**src/rtl/mc_ctrl_if.sv**
```systemverilog
// Control bus between the multi-cycle controller and the fetch/datapath.
// The controller owns every control output; the datapath drives inst and ZF.
interface mc_ctrl_if #(
    parameter int ALUOP_W = 4,
    parameter int REG_AW  = 5
);
    logic [31:0]        inst;
    logic               ZF;
    logic               IR_Write;
    logic               PC_Write;
    logic               PC0_Write;
    logic [1:0]         PC_s;
    logic [REG_AW-1:0]  rs1;
    logic [REG_AW-1:0]  rs2;
    logic [REG_AW-1:0]  rd;
    logic               Reg_Write;
    logic [1:0]         w_data_s;
    logic               rs2_imm_s;
    logic [ALUOP_W-1:0] ALU_OP;
    logic               Mem_Write;
    logic [31:0]        imm32;
    logic               illegal;

    // Controller side
    modport master (
        input  inst, ZF,
        output IR_Write, PC_Write, PC0_Write, PC_s, rs1, rs2, rd, Reg_Write,
               w_data_s, rs2_imm_s, ALU_OP, Mem_Write, imm32, illegal
    );

    // Datapath / fetch side
    modport slave (
        output inst, ZF,
        input  IR_Write, PC_Write, PC0_Write, PC_s, rs1, rs2, rd, Reg_Write,
               w_data_s, rs2_imm_s, ALU_OP, Mem_Write, imm32, illegal
    );
endinterface

```
**src/rtl/mc_ctrl.sv**
```systemverilog
// Multi-cycle RV32I control unit (R/I-ALU, LUI, LW, SW, BEQ, JAL).
// One instruction in flight; outputs are decoded from state and the fields
// latched in the decode state, except PC_Write in the branch state.
module mc_ctrl #(
    parameter int ALUOP_W = 4,
    parameter int REG_AW  = 5
) (
    input  logic       clk,
    input  logic       rst_n,
    mc_ctrl_if.master  bus
);

    typedef enum logic [3:0] {
        S_IF  = 4'd0,
        S_ID  = 4'd1,
        S_EX  = 4'd2,
        S_WB  = 4'd3,
        S_MA  = 4'd4,
        S_LD  = 4'd5,
        S_LUI = 4'd6,
        S_BR  = 4'd7,
        S_JAL = 4'd8,
        S_ILL = 4'd9
    } state_t;

    localparam logic [6:0] OP_R      = 7'b0110011;
    localparam logic [6:0] OP_IMM    = 7'b0010011;
    localparam logic [6:0] OP_LOAD   = 7'b0000011;
    localparam logic [6:0] OP_STORE  = 7'b0100011;
    localparam logic [6:0] OP_LUI    = 7'b0110111;
    localparam logic [6:0] OP_BRANCH = 7'b1100011;
    localparam logic [6:0] OP_JAL    = 7'b1101111;

    localparam logic [3:0] ALU_ADD  = 4'd0;
    localparam logic [3:0] ALU_SUB  = 4'd1;
    localparam logic [3:0] ALU_SLL  = 4'd2;
    localparam logic [3:0] ALU_SLT  = 4'd3;
    localparam logic [3:0] ALU_SLTU = 4'd4;
    localparam logic [3:0] ALU_XOR  = 4'd5;
    localparam logic [3:0] ALU_SRL  = 4'd6;
    localparam logic [3:0] ALU_SRA  = 4'd7;
    localparam logic [3:0] ALU_OR   = 4'd8;
    localparam logic [3:0] ALU_AND  = 4'd9;

    state_t      state_q, state_d;
    logic [4:0]  rs1_q, rs1_d;
    logic [4:0]  rs2_q, rs2_d;
    logic [4:0]  rd_q, rd_d;
    logic [2:0]  funct3_q, funct3_d;
    logic        f7b5_q, f7b5_d;
    logic [6:0]  opc_q, opc_d;
    logic [31:0] imm32_q, imm32_d;
    logic        illegal_q, illegal_d;

    logic        is_itype;
    logic [3:0]  alu_fn;

    // State and decoded-field registers
    always_ff @(posedge clk) begin
        if (!rst_n) begin
            state_q   <= S_IF;
            rs1_q     <= '0;
            rs2_q     <= '0;
            rd_q      <= '0;
            funct3_q  <= '0;
            f7b5_q    <= 1'b0;
            opc_q     <= '0;
            imm32_q   <= '0;
            illegal_q <= 1'b0;
        end else begin
            state_q   <= state_d;
            rs1_q     <= rs1_d;
            rs2_q     <= rs2_d;
            rd_q      <= rd_d;
            funct3_q  <= funct3_d;
            f7b5_q    <= f7b5_d;
            opc_q     <= opc_d;
            imm32_q   <= imm32_d;
            illegal_q <= illegal_d;
        end
    end

    // Next state; fields and immediate are captured only while in decode
    always_comb begin
        state_d  = state_q;
        rs1_d    = rs1_q;
        rs2_d    = rs2_q;
        rd_d     = rd_q;
        funct3_d = funct3_q;
        f7b5_d   = f7b5_q;
        opc_d    = opc_q;
        imm32_d  = imm32_q;
        case (state_q)
            S_IF: state_d = S_ID;
            S_ID: begin
                rs1_d    = bus.inst[19:15];
                rs2_d    = bus.inst[24:20];
                rd_d     = bus.inst[11:7];
                funct3_d = bus.inst[14:12];
                f7b5_d   = bus.inst[30];
                opc_d    = bus.inst[6:0];
                state_d  = S_ILL;
                case (bus.inst[6:0])
                    OP_R: state_d = S_EX;
                    OP_IMM: begin
                        imm32_d = {{20{bus.inst[31]}}, bus.inst[31:20]};
                        state_d = S_EX;
                    end
                    OP_LOAD: begin
                        imm32_d = {{20{bus.inst[31]}}, bus.inst[31:20]};
                        if (bus.inst[14:12] == 3'b010) state_d = S_MA;
                    end
                    OP_STORE: begin
                        imm32_d = {{20{bus.inst[31]}}, bus.inst[31:25], bus.inst[11:7]};
                        if (bus.inst[14:12] == 3'b010) state_d = S_MA;
                    end
                    OP_LUI: begin
                        imm32_d = {bus.inst[31:12], 12'b0};
                        state_d = S_LUI;
                    end
                    OP_BRANCH: begin
                        imm32_d = {{19{bus.inst[31]}}, bus.inst[31], bus.inst[7],
                                   bus.inst[30:25], bus.inst[11:8], 1'b0};
                        if (bus.inst[14:12] == 3'b000) state_d = S_BR;
                    end
                    OP_JAL: begin
                        imm32_d = {{11{bus.inst[31]}}, bus.inst[31], bus.inst[19:12],
                                   bus.inst[20], bus.inst[30:21], 1'b0};
                        state_d = S_JAL;
                    end
                    default: state_d = S_ILL;
                endcase
            end
            S_EX:  state_d = S_WB;
            S_WB:  state_d = S_IF;
            S_MA:  state_d = (opc_q == OP_LOAD) ? S_LD : S_IF;
            S_LD:  state_d = S_IF;
            S_LUI: state_d = S_IF;
            S_BR:  state_d = S_IF;
            S_JAL: state_d = S_IF;
            S_ILL: state_d = S_ILL;
            default: state_d = S_IF;
        endcase
        illegal_d = illegal_q | (state_d == S_ILL);
    end

    // ALU function from funct3/funct7[5]; bit30 of an I-type only matters for srai
    always_comb begin
        is_itype = (opc_q == OP_IMM);
        alu_fn   = ALU_ADD;
        case (funct3_q)
            3'b000: alu_fn = (!is_itype && f7b5_q) ? ALU_SUB : ALU_ADD;
            3'b001: alu_fn = ALU_SLL;
            3'b010: alu_fn = ALU_SLT;
            3'b011: alu_fn = ALU_SLTU;
            3'b100: alu_fn = ALU_XOR;
            3'b101: alu_fn = f7b5_q ? ALU_SRA : ALU_SRL;
            3'b110: alu_fn = ALU_OR;
            3'b111: alu_fn = ALU_AND;
            default: alu_fn = ALU_ADD;
        endcase
    end

    // Moore control outputs; write enables are suppressed while reset is asserted
    always_comb begin
        bus.IR_Write  = 1'b0;
        bus.PC_Write  = 1'b0;
        bus.PC0_Write = 1'b0;
        bus.PC_s      = 2'b10;
        bus.Reg_Write = 1'b0;
        bus.w_data_s  = 2'b00;
        bus.rs2_imm_s = 1'b0;
        bus.ALU_OP    = ALUOP_W'(ALU_ADD);
        bus.Mem_Write = 1'b0;
        case (state_q)
            S_IF: begin
                bus.IR_Write  = 1'b1;
                bus.PC_Write  = 1'b1;
                bus.PC0_Write = 1'b1;
                bus.PC_s      = 2'b00;
            end
            S_EX: begin
                bus.ALU_OP    = ALUOP_W'(alu_fn);
                bus.rs2_imm_s = is_itype;
            end
            S_WB: begin
                bus.ALU_OP    = ALUOP_W'(alu_fn);
                bus.rs2_imm_s = is_itype;
                bus.Reg_Write = 1'b1;
                bus.w_data_s  = 2'b00;
            end
            S_MA: begin
                bus.rs2_imm_s = 1'b1;
                bus.Mem_Write = (opc_q == OP_STORE);
            end
            S_LD: begin
                bus.rs2_imm_s = 1'b1;
                bus.Reg_Write = 1'b1;
                bus.w_data_s  = 2'b01;
            end
            S_LUI: begin
                bus.Reg_Write = 1'b1;
                bus.w_data_s  = 2'b10;
            end
            S_BR: begin
                bus.ALU_OP    = ALUOP_W'(ALU_SUB);
                bus.PC_Write  = bus.ZF;
                bus.PC_s      = 2'b01;
            end
            S_JAL: begin
                bus.Reg_Write = 1'b1;
                bus.w_data_s  = 2'b11;
                bus.PC_Write  = 1'b1;
                bus.PC_s      = 2'b01;
            end
            default: ;
        endcase
        if (!rst_n) begin
            bus.Reg_Write = 1'b0;
            bus.Mem_Write = 1'b0;
        end
    end

    assign bus.rs1     = REG_AW'(rs1_q);
    assign bus.rs2     = REG_AW'(rs2_q);
    assign bus.rd      = REG_AW'(rd_q);
    assign bus.imm32   = imm32_q;
    assign bus.illegal = illegal_q;

endmodule

```
**src/flat_wrapper.sv**
```systemverilog
// flat-port wrapper written by rule: the top's interface ports become plain ports
module mc_ctrl_flat 
#(
    parameter int ALUOP_W = 4,
    parameter int REG_AW  = 5
)
  (clk, rst_n, bus_inst, bus_ZF, bus_IR_Write, bus_PC_Write, bus_PC0_Write, bus_PC_s, bus_rs1, bus_rs2, bus_rd, bus_Reg_Write, bus_w_data_s, bus_rs2_imm_s, bus_ALU_OP, bus_Mem_Write, bus_imm32, bus_illegal);
  mc_ctrl_if #(.ALUOP_W(ALUOP_W), .REG_AW(REG_AW)) bus_i ();
  input  logic clk;
  input  logic rst_n;
  input wire logic [$bits(bus_i.inst)-1:0] bus_inst;
  input wire logic [$bits(bus_i.ZF)-1:0] bus_ZF;
  output wire logic [$bits(bus_i.IR_Write)-1:0] bus_IR_Write;
  output wire logic [$bits(bus_i.PC_Write)-1:0] bus_PC_Write;
  output wire logic [$bits(bus_i.PC0_Write)-1:0] bus_PC0_Write;
  output wire logic [$bits(bus_i.PC_s)-1:0] bus_PC_s;
  output wire logic [$bits(bus_i.rs1)-1:0] bus_rs1;
  output wire logic [$bits(bus_i.rs2)-1:0] bus_rs2;
  output wire logic [$bits(bus_i.rd)-1:0] bus_rd;
  output wire logic [$bits(bus_i.Reg_Write)-1:0] bus_Reg_Write;
  output wire logic [$bits(bus_i.w_data_s)-1:0] bus_w_data_s;
  output wire logic [$bits(bus_i.rs2_imm_s)-1:0] bus_rs2_imm_s;
  output wire logic [$bits(bus_i.ALU_OP)-1:0] bus_ALU_OP;
  output wire logic [$bits(bus_i.Mem_Write)-1:0] bus_Mem_Write;
  output wire logic [$bits(bus_i.imm32)-1:0] bus_imm32;
  output wire logic [$bits(bus_i.illegal)-1:0] bus_illegal;
  assign bus_i.inst = bus_inst;
  assign bus_i.ZF = bus_ZF;
  assign bus_IR_Write = bus_i.IR_Write;
  assign bus_PC_Write = bus_i.PC_Write;
  assign bus_PC0_Write = bus_i.PC0_Write;
  assign bus_PC_s = bus_i.PC_s;
  assign bus_rs1 = bus_i.rs1;
  assign bus_rs2 = bus_i.rs2;
  assign bus_rd = bus_i.rd;
  assign bus_Reg_Write = bus_i.Reg_Write;
  assign bus_w_data_s = bus_i.w_data_s;
  assign bus_rs2_imm_s = bus_i.rs2_imm_s;
  assign bus_ALU_OP = bus_i.ALU_OP;
  assign bus_Mem_Write = bus_i.Mem_Write;
  assign bus_imm32 = bus_i.imm32;
  assign bus_illegal = bus_i.illegal;
  mc_ctrl #(.ALUOP_W(ALUOP_W), .REG_AW(REG_AW)) u_core (.clk(clk), .rst_n(rst_n), .bus(bus_i));
endmodule
```
**config.mk**
```make
export PLATFORM = ihp-sg13g2
export DESIGN_NAME = mc_ctrl_flat
export DESIGN_NICKNAME = d
export VERILOG_FILES = /design/src/rtl/mc_ctrl_if.sv /design/src/rtl/mc_ctrl.sv /design/src/flat_wrapper.sv
export SDC_FILE = /design/constraint.sdc
export NUM_CORES = 1
export LEC_CHECK = 0
export BUFFER_PORTS_ARGS = -buffer_cell sg13g2_buf_4
export CAP_MARGIN = 5
export CORE_MARGIN = 25
export CORE_UTILIZATION = 25
export DETAILED_ROUTE_END_ITERATION = 8
export PLACE_DENSITY_LB_ADDON = 0.25
export SLEW_MARGIN = 5
export SYNTH_ARGS = -nofsm -noshare
export SYNTH_HDL_FRONTEND = slang
export SYNTH_SLANG_ARGS = --single-unit
```
**constraint.sdc**
```tcl
create_clock -name clk -period 3.39 [get_ports clk]
set_input_delay 0.339 -clock clk [delete_from_list [all_inputs] [get_ports clk]]
set_output_delay 0.339 -clock clk [all_outputs]
set_load 0.05 [all_outputs]
```
==> results.txt, run 1 <==
----------------------------------------------------
[Timing]
  Setup repair after global routing missed its margin ... false
  Fin crit period ... 1810 ps
  Final Max Tran Viols ... 0
  Clock Skews ... 1.74 ps
  Final Setup Violations ... 0
  Slew @ Worst Pin ... 425 ps
  Summed negative setup slack over all endpoints ... 0 ps
  Count of final hold-check violations ... 0
  Max-fanout violation count ... 1
  Max transition margin ... 0.831
  Share of the clock period used by the worst path after layout ... 0.535
  Max Fclk ... 0.551 GHz

[Cells and area]
  Final instance area ... 0.00864 mm2
  Number of inserted diodes ... 0
  Non-filler cells, final ... 584
  Commonest cells after routing, fill and taps aside ... buf_4, nand2_1, a21oi_1, dfrbpq_1, tiehi
  Fin nets ... 620
  Most common cell after layout, fill and taps aside ... buf_4
  Layout area overhead ... 43.1%
  Share of layout cells above drive strength 1 ... 0.197

[Worst setup path]
  Critical path data required time ... 3550 ps
  Worst Setup Path Type ... reg2reg
  Critical-path maximum fanout ... 8
  Worst setup endpoint ... u_core.bus.imm32[8]
  Worst R2R Path Depth ... 8
  Arrival time of the worst setup path ... 1970 ps
  Worst R2R Start ... u_core.state_q[0]
  Capture instance of the worst register-to-register path ... u_core.bus.imm32[8]
  Critical Path Sink Type ... register
  Setup slack of the worst register-to-register path ... 1580 ps
  Source of the critical timing path ... u_core.state_q[0]
  Type of origin of the critical path ... register

[Route]
  Overall via count from detail_route ... 3,143
  Average wire length per cell after detail routing ... 27.1 um
  Final routed wirelength across all metal layers ... 15,800 um
  Number of nets with antenna violations after routing ... 0
  Number of vias per cell ... 5.38
  Detailed-routing iteration count for the pre-antenna-repair pass ... 4
  1st-iter DRT viols ... 159
  DR DRC count ... 0

[Synthesis]
  Cells after synthesis ... 403
  Cell Area, Synth ... 0.00604 mm2
  Average cell area after synthesis ... 15.0 um2
  Count of different cell masters after synthesis ... 30
  Number of synthesized register bits ... 63
  Area contributors post-synth ... dfrbpq_1, a21oi_1, nand2_1
  Largest area contributor in the synthesized netlist ... dfrbpq_1
  Yosys top cell area share ... 0.511
  Warnings, synthesis ... 1
  Sequential-to-total area share from yosys stat ... 0.511

[Clocking]
  Sinks on the clock net ... 63
  Count of buffers added by post-CTS timing repair for setup ... 0
  Post-CTS clock slew at the launch and capture registers of the worst setup and hold paths ... 30 ps
  Number of levels the H-tree was split into ... 4
  Clock buffers created by TritonCTS ... 17
  CTS tree ... built
  Hold_buf cts ... 0
  Root buffer cell ... buf_8
  Worst-Skew Late Latency ... 290 ps
  Largest buffer count on any clock path ... 2
  Resized cells post-CTS ... 0

[Die]
  Tap cells ... 0
  I/O pin cnt ... 97
  Placement Rows ... 40
  Horizontal die dimension ... 205 um
  Area of the placeable core ... 0.0234 mm2
  DIE AREA ... 0.0422 mm2
  Initial cell density of the core ... 0.259
  Vertical extent of the die ... 205 um

[Power]
  Cell Pwr Density ... 263 mW/mm2
  Design Power ... 2.28 mW
  Worst IR Drop VDD ... 2.91 mV
  Leakage ... 967 nW

[GRT]
  GRT Overall Usage ... 0.0521
  Vias in the first global route ... 3,369
  Global-route wire length before repair ... 24,200 um
  Aggregate global routing overflow ... 0
  Antenna violations before repair ... 0
  Largest net degree at the start of global routing ... 17

[Place]
  Count of buffers inserted at the top-level ports ... 96
  Final estimated routing congestion in global placement ... 0.545
  Area of placed instances ... 0.00789 mm2
  Dpl cells ... 566
  Dpl hpwl ... 13,300 um

[Run status]
  Failing checks ... fanout limit
  Outcome ... complete, but fails checks

[Min path]
  Worst hold-check path type ... in2reg

[Run]
  Number of max-cap violations ... 0

----------------------------------------------------
==> routing by layer <==
layer / GRT usage / part of all wire / wire, um / vias up
Metal3: 0.0841 / 0.46 / 7250 / 36
Metal1: - / - / - / 1723
Metal5: 0 / 0 / 0 / -
Metal2: 0.129 / 0.53 / 8380 / 1384
Metal4: 0 / 0.011 / 174 / 0
==> stage by stage <==
step / util / worst slack (ps) / hold WS, ps
after CTS: 0.370 / 1590 / 202
after global placement: 0.338 / 1470 / 289
after floorplan: - / 1660 / 278
after global routing: 0.370 / 1390 / 196
final: 0.370 / 1580 / 224
after detailed placement: 0.338 / 1400 / 290
==> Yosys cell counts <==
cell type  count
nand2_1       75
a21oi_1       64
dfrbpq_1      63
nor2_1        42
nor3_1        29
and2_1        23
buf_1         21
o21ai_1       12
nand3_1       10
inv_1          9
nand2b_1       8
a21o_1         6
a221oi_1       5
buf_2          5
nor4_1         4
and3_1         3
nand3b_1       3
nand4_1        3
or2_1          3
or3_1          3
a22oi_1        2
nor2b_1        2
a21oi_2        1
and4_1         1
buf_4          1
buf_8          1
mux2_1         1
nor4_2         1
or4_1          1
tiehi          1
==> registers in the layout, summed over array words and instances (netlist names) <==
signal	flops
u_core.bus.illegal	1
u_core.bus.imm32	32
u_core.bus.rd	5
u_core.bus.rs1	5
u_core.bus.rs2	5
u_core.f7b5_q	1
u_core.funct3_q	3
u_core.opc_q	7
u_core.state_q	4
==> report_power, final <==
group / internal [mW] / switching [mW]
sequential: 1.05 / 0.0157
combinational: 0.0888 / 0.147
clock: 0.705 / 0.268
total: 1.85 / 0.431
==> final cells by class <==
cell class              count  area [um2]
clock buffers              17         749
clock inverters             1        5.44
fillers                  1533       14700
inverters                   9        49.0
multi-input cells         302        2660
flip-flops and latches     63        3090
tie cells                  63         457
repair buffers            129        1630
==> cells by family (layout without fill, tap and decap cells) <==
family,count (synthesis),count (layout),synth area share
other cells,1,63,0.00120
simple gates,211,211,0.293
flops,63,63,0.511
mux,1,1,0.00300
buf+inv,37,156,0.0471
compound gates,90,90,0.145
==> critical path: stages (launching register included) <==
cell and delay [ps]:
dfrbpq_1 220, nor2b_1 240, nand2_1 290, a21oi_2 180, buf_1 190, buf_1 180, buf_1 180, nand3_1 120
a21oi_1 100
==> worst min-delay path by stage <==
stage | start | end | slack [ps] | depth (start not counted)
2_1_floorplan | u_core.opc_q[0] | u_core.opc_q[0] | 280 | 2
3_3_place_gp | u_core.opc_q[1] | u_core.opc_q[1] | 290 | 2
3_5_place_dp | u_core.opc_q[0] | u_core.opc_q[0] | 290 | 2
4_1_cts | bus_inst[18] | u_core.bus.rs1[3] | 200 | 3
5_1_grt | bus_inst[19] | u_core.bus.rs1[4] | 200 | 3
6_report | bus_inst[18] | u_core.bus.rs1[3] | 220 | 3
Note: power is estimated with default switching activity, not from simulation.
==> run 2: changes to the inputs <==
- ABC_AREA: unset -> 1
- clock period: 3.39 -> 1.6 ns (I/O delays scaled with it)
==> run 2 against run 1 <==
Compared with the run above: global-route usage hardly changed; power increased by 120%; routed wire length fell by 1.8%; sequential power grew 110%; the flow still finishes with violations (fanout limit); clock skew is 5.7 ps higher; cell area is 1.6% lower; hold slack worse by 180 ps; synthesized cell count fell by 3.2%; largest power group unchanged.
==> results.txt, run 2 <==
----------------------------------------------------
[Worst setup path]
  Worst Setup Path Type ... reg2out
  Worst R2R Start ... u_core.state_q[0]
  Capture instance of the worst register-to-register path ... u_core.bus.rs1[2]
  Critical-path maximum fanout ... 5
  Arrival time of the worst setup path ... 1260 ps
  Type of origin of the critical path ... register
  Worst R2R Path Depth ... 8
  Source of the critical timing path ... u_core.state_q[1]
  Critical Path Sink Type ... output pin
  Setup slack of the worst register-to-register path ... 220 ps
  Critical path data required time ... 1440 ps
  Worst setup endpoint ... bus_Reg_Write

[Timing]
  Final Max Tran Viols ... 0
  Final Setup Violations ... 0
  Max Fclk ... 0.702 GHz
  Summed negative setup slack over all endpoints ... 0 ps
  Slew @ Worst Pin ... 298 ps
  Count of final hold-check violations ... 0
  Share of the clock period used by the worst path after layout ... 0.890
  Max transition margin ... 0.881
  Setup repair after global routing missed its margin ... false
  Fin crit period ... 1420 ps
  Max-fanout violation count ... 1
  Clock Skews ... 7.48 ps

[Cells and area]
  Most common cell after layout, fill and taps aside ... buf_4
  Number of flip-flops under the largest register name ... 32
  Share of layout cells above drive strength 1 ... 0.237
  Number of inserted diodes ... 0
  Commonest cells after routing, fill and taps aside ... buf_4, a21oi_1, o21ai_1, dfrbpq_1, tiehi
  Utilization after layout ... 0.370
  Layout area overhead ... 45.6%
  Non-filler cells, final ... 578
  Fin nets ... 614

[Run]
  Number of max-cap violations ... 0

[Route]
  Number of nets with antenna violations after routing ... 0
  Final routed wirelength across all metal layers ... 15,500 um
  Detailed-routing iteration count for the pre-antenna-repair pass ... 4
  Overall via count from detail_route ... 3,063
  Number of vias per cell ... 5.30
  Average wire length per cell after detail routing ... 26.9 um
  DR DRC count ... 0
  1st-iter DRT viols ... 120

[Die]
  Tap cells ... 0
  Area of the placeable core ... 0.0230 mm2
  DIE AREA ... 0.0411 mm2
  I/O pin cnt ... 97
  Horizontal die dimension ... 203 um
  Vertical extent of the die ... 203 um
  Initial cell density of the core ... 0.254
  Placement Rows ... 40

[Synthesis]
  Sequential-to-total area share from yosys stat ... 0.529
  Cells after synthesis ... 390
  Warnings, synthesis ... 1
  Area contributors post-synth ... dfrbpq_1, a21oi_1, o21ai_1
  Cell Area, Synth ... 0.00584 mm2
  Average cell area after synthesis ... 15.0 um2
  Number of synthesized register bits ... 63
  Most common cell in the synthesized netlist ... a21oi_1
  Largest area contributor in the synthesized netlist ... dfrbpq_1
  Count of different cell masters after synthesis ... 24
  Synth top cells by count ... a21oi_1, dfrbpq_1, o21ai_1
  Yosys top cell area share ... 0.529
  Prevailing post-synth register cell ... dfrbpq_1

[Place]
  Final estimated routing congestion in global placement ... 0.519
  Count of buffers inserted at the top-level ports ... 96
  Dpl cells ... 560
  Dpl hpwl ... 12,800 um

[Clocking]
  Root buffer cell ... buf_8
  Number of levels the H-tree was split into ... 4
  Clock buffers created by TritonCTS ... 17
  Worst-Skew Late Latency ... 300 ps
  Post-CTS clock slew at the launch and capture registers of the worst setup and hold paths ... 30 ps
  CTS tree ... built
  Sinks on the clock net ... 63
  Largest buffer count on any clock path ... 2
  Hold_buf cts ... 0

[Min path]
  Hold Path Depth ... 3
  Worst hold-check path type ... in2reg
  Source of the worst hold timing path ... bus_inst[3]

[GRT]
  Aggregate global routing overflow ... 0
  Vias in the first global route ... 3,301
  Largest net degree at the start of global routing ... 17
  Antenna violations before repair ... 0
  GRT Overall Usage ... 0.0520
  Global-route wire length before repair ... 23,600 um

[Run status]
  Failing checks ... fanout limit
  Outcome ... complete, but fails checks

[Power]
  Worst IR Drop VDD ... 8.57 mV
  Cell Pwr Density ... 578 mW/mm2
  Leakage ... 960 nW
  Design Power ... 4.91 mW

----------------------------------------------------
run 2: cell count changes in the layout (fill, tap and decap cells not counted), sizes merged, moves of 5 or more:
cell | before | now
o21ai | 12 | 63
nand2 | 75 | 36
inv | 10 | 44
and2 | 23 | 0
nor3 | 29 | 12
a21oi | 65 | 77
nor2b | 2 | 10
nand2b | 8 | 1
a21o | 6 | 1
a221oi | 5 | 0
run 2: logic make-up (layout without fill, tap and decap cells):
logic type	Yosys count	in the layout	share of synthesized area
other cells	1	63	0.00124
buf+inv	65	191	0.0786
compound gates	144	144	0.227
flops	63	63	0.529
simple gates	117	117	0.164
run 2: area by class of cell:
| type | count | area, um2 |
|---|---|---|
| Clock buffer | 17 | 749 |
| Inverter | 43 | 240 |
| Fill cell | 1503 | 14500 |
| Multi-Input combinational cell | 261 | 2300 |
| Tie cell | 63 | 457 |
| Sequential cell | 63 | 3090 |
| Clock inverter | 1 | 5.44 |
| Timing Repair Buffer | 130 | 1660 |
run 2: repair_timing:
item | 4_1_cts | 5_1_grt
gates resized for setup | 0 | 3
setup buffers | 0 | 0
setup endpoints to repair | 0 | 2
run 2: critical path: stages, from the launching register on:
cell and delay (ps):
dfrbpq_1 210, nor3_1 230, nand2_1 160, nand2b_1 100, nor2_1 50, nor2_1 70
buf_4 140
run 2: report_power, final:
group          total [mW]  internal (mW)  switching [mW]
Clock                2.07           1.50           0.576
Sequential           2.30           2.26          0.0392
Combinational       0.542          0.193           0.349
Total                4.91           3.95           0.964
run 2: metal layers:
metal | GRT usage | routed length (um)
Metal2 | 0.122 | 8120
Metal3 | 0.0889 | 7340
Metal4 | 0 | 61
Metal5 | 0 | 0
run 2: how the worst min path moves through the flow:
stage | end | slack, ps
finish | u_core.opc_q[3] | 50
global route | u_core.opc_q[3] | 30
CTS | u_core.opc_q[3] | 20
detailed placement | u_core.bus.rd[0] | 280
global placement | u_core.bus.rs2[3] | 280
floorplan | u_core.opc_q[3] | 260
run 2: per-stage QoR:
stage                     area [um2]  worst slack, ps  hold WS (ps)
final                           8500              176          47.9
after global routing            8500             8.62          31.5
after CTS                       8490             48.1          23.2
after detailed placement        7730              206           284
after global placement          7730              219           279
after floorplan                 6290              358           259
==> run 3: changes to the inputs <==
- CTS_CLUSTER_SIZE: unset -> 4
- PLACE_DENSITY: unset -> 0.44
- PLACE_DENSITY_LB_ADDON: 0.25 -> unset
==> run 3 against run 2 <==
Compared with the run above: the run still ends with fanout limit unresolved; cell area increased by 0.19%; fmax decreased by 2.7%; flip-flop and latch count unchanged; via count increased by 0.88%; first-iteration DRC count decreased by 29%; highest routed layer unchanged.
==> results.txt, run 3 (same netlist as run 2, synthesis figures left out) <==
----------------------------------------------------
[Power]
  Worst IR Drop VDD ... 13.3 mV
  Switching power as a share of total power ... 0.196
  Internal Dissipation ... 3.95 mW
  Cell Pwr Density ... 576 mW/mm2
  Leakage ... 957 nW
  P_sw ... 964 uW
  Part of the total power dissipated in sequential elements ... 0.469
  Combinational group share of total power ... 0.110
  Clock Power Share ... 0.421

[Clocking]
  Post-CTS clock slew at the launch and capture registers of the worst setup and hold paths ... 30 ps
  Resized cells post-CTS ... 0
  Largest buffer count on any clock path ... 2
  Worst-Skew Late Latency ... 290 ps
  Root buffer cell ... buf_8
  Hold_buf cts ... 0
  Sinks on the clock net ... 63
  Number of levels the H-tree was split into ... 4
  CTS tree ... built
  Count of buffers added by post-CTS timing repair for setup ... 0
  Clock buffers created by TritonCTS ... 17

[Timing]
  Max transition margin ... 0.861
  Final Max Tran Viols ... 0
  Fin crit period ... 1460 ps
  Final Setup Violations ... 0
  Slew @ Worst Pin ... 348 ps
  Share of the clock period used by the worst path after layout ... 0.915
  Count of final hold-check violations ... 0
  Clock Skews ... 3.75 ps
  Worst slack on hold paths ... 56.2 ps
  Max-fanout violation count ... 1
  Minimum setup slack in the final design ... 136 ps
  Max Fclk ... 0.683 GHz
  Setup repair after global routing missed its margin ... true

[Route]
  Total routed wire length on the Metal2 layer ... 7660 um
  Wire length on Metal3 ... 7750 um
  Final routed wirelength across all metal layers ... 15,500 um
  Detailed-routing iteration count for the pre-antenna-repair pass ... 4
  Overall via count from detail_route ... 3,090
  Average wire length per cell after detail routing ... 26.7 um
  DR DRC count ... 0
  Top Metal Used ... Metal4
  1st-iter DRT viols ... 85
  Metal4 routed WL ... 107 um
  Number of vias per cell ... 5.33
  Number of nets with antenna violations after routing ... 0

[Cells and area]
  Final instance area ... 0.00852 mm2
  Number of inserted diodes ... 0
  Most common cell after layout, fill and taps aside ... buf_4
  Share of layout cells above drive strength 1 ... 0.229
  Non-filler cells, final ... 580
  Commonest cells after routing, fill and taps aside ... buf_4, a21oi_1, o21ai_1, dfrbpq_1, tiehi
  Filler instances ... 1,509
  Number of flip-flops under the largest register name ... 32
  Fin nets ... 616
  Seq. cell area ... 0.00309 mm2
  Area occupied by multi-input gates ... 0.00230 mm2
  Layout area overhead ... 45.9%
  Utilization after layout ... 0.370

[Run status]
  Failing checks ... fanout limit
  Outcome ... complete, but fails checks

[Die]
  DIE AREA ... 0.0411 mm2
  I/O pin cnt ... 97
  Area of the placeable core ... 0.0230 mm2
  Horizontal die dimension ... 203 um
  Initial cell density of the core ... 0.254
  Vertical extent of the die ... 203 um
  Placement Rows ... 40
  Tap cells ... 0

[Worst setup path]
  Critical path data required time ... 1440 ps
  Slowest stage cell on the critical path ... dfrbpq_1
  Arrival time of the worst setup path ... 1300 ps
  Buffering stage count on the worst path with inverters included ... 2
  Worst R2R Start ... u_core.state_q[0]
  Crit-path most repeated cell ... nand2_1
  Setup slack of the worst register-to-register path ... 180 ps
  Crit-path cells ... nor2_1 > nand2_2 > inv_1 > nand2_1 > nand2_1 > nand2_1 > nand2_1 > buf_4
  Capture instance of the worst register-to-register path ... u_core.bus.rd[3]
  Type of origin of the critical path ... register
  Worst Setup Path Type ... reg2out
  Largest incremental delay on the critical path ... 260 ps
  Cell family contributing the most delay on the critical path ... simple AND/OR/NAND/NOR gates
  Cell count along the critical path ... 8
  Worst R2R Path Depth ... 8
  Critical-path maximum fanout ... 8
  Critical Path Sink Type ... output pin

[GRT]
  Antenna violations before repair ... 0
  GRT Overall Usage ... 0.0510
  Vias in the first global route ... 3,320
  Aggregate global routing overflow ... 0
  Global-route wire length before repair ... 23,400 um
  Largest net degree at the start of global routing ... 17

[Place]
  Final estimated routing congestion in global placement ... 0.536
  Area of placed instances ... 0.00775 mm2
  Dpl cells ... 562
  Dpl hpwl ... 13,100 um
  Dpl ws ... 117 ps
  Count of buffers inserted at the top-level ports ... 96

[Run]
  Number of max-cap violations ... 0

[Min path]
  Source of the worst hold timing path ... bus_inst[3]
  Hold EP ... u_core.opc_q[3]
  Worst hold-check path type ... in2reg
  Hold Path Depth ... 3

----------------------------------------------------
==> run 3: how the worst max path moves through the flow <==
| stage | endpoint | start |
|---|---|---|
| 2_1_floorplan | bus_Reg_Write | u_core.state_q[1] |
| 3_3_place_gp | u_core.opc_q[5] | u_core.state_q[0] |
| 3_5_place_dp | u_core.bus.rd[3] | u_core.state_q[0] |
| 4_1_cts | bus_ALU_OP[0] | u_core.state_q[3] |
| 5_1_grt | bus_ALU_OP[0] | u_core.state_q[3] |
| 6_report | bus_ALU_OP[0] | u_core.state_q[3] |
==> run 3: through the flow <==
step	setup TNS, ps	total power, mW
after floorplan	0	2.62
after global placement	0	2.86
after detailed placement	0	2.86
after CTS	0	4.95
after global routing	-1.65	5.07
final	0	4.91
==> run 3: power by group through the flow <==
stage	clock, mW	sequential (mW)	combinational [mW]
4_1_cts	2.10	2.30	0.547
3_5_place_dp	0	2.32	0.545
6_report	2.07	2.30	0.542
2_1_floorplan	0	2.41	0.219
5_1_grt	2.16	2.31	0.593
3_3_place_gp	0	2.32	0.544
==> run 3: layout make-up <==
class,count,area share
inverters,43,0.0281
clock buffers,17,0.0879
multi-input cells,261,0.270
flip-flops and latches,63,0.362
repair buffers,132,0.197
tie cells,63,0.0537
clock inverters,1,0.000639
==> run 3: worst reg2reg max path, stage by stage (launching register included) <==
cell      delay [ps]
dfrbpq_1         210
inv_1            130
nor2_1           150
nand2_2          130
buf_1            160
buf_1            160
buf_1            170
o21ai_1          140
a21oi_1           50
==> run 3: layer usage <==
| layer | track usage | vias to the layer above |
|---|---|---|
| Metal1 | - | 1676 |
| Metal2 | 0.113 | 1386 |
| Metal3 | 0.0929 | 28 |
| Metal4 | 0 | 0 |
| Metal5 | 0 | - |
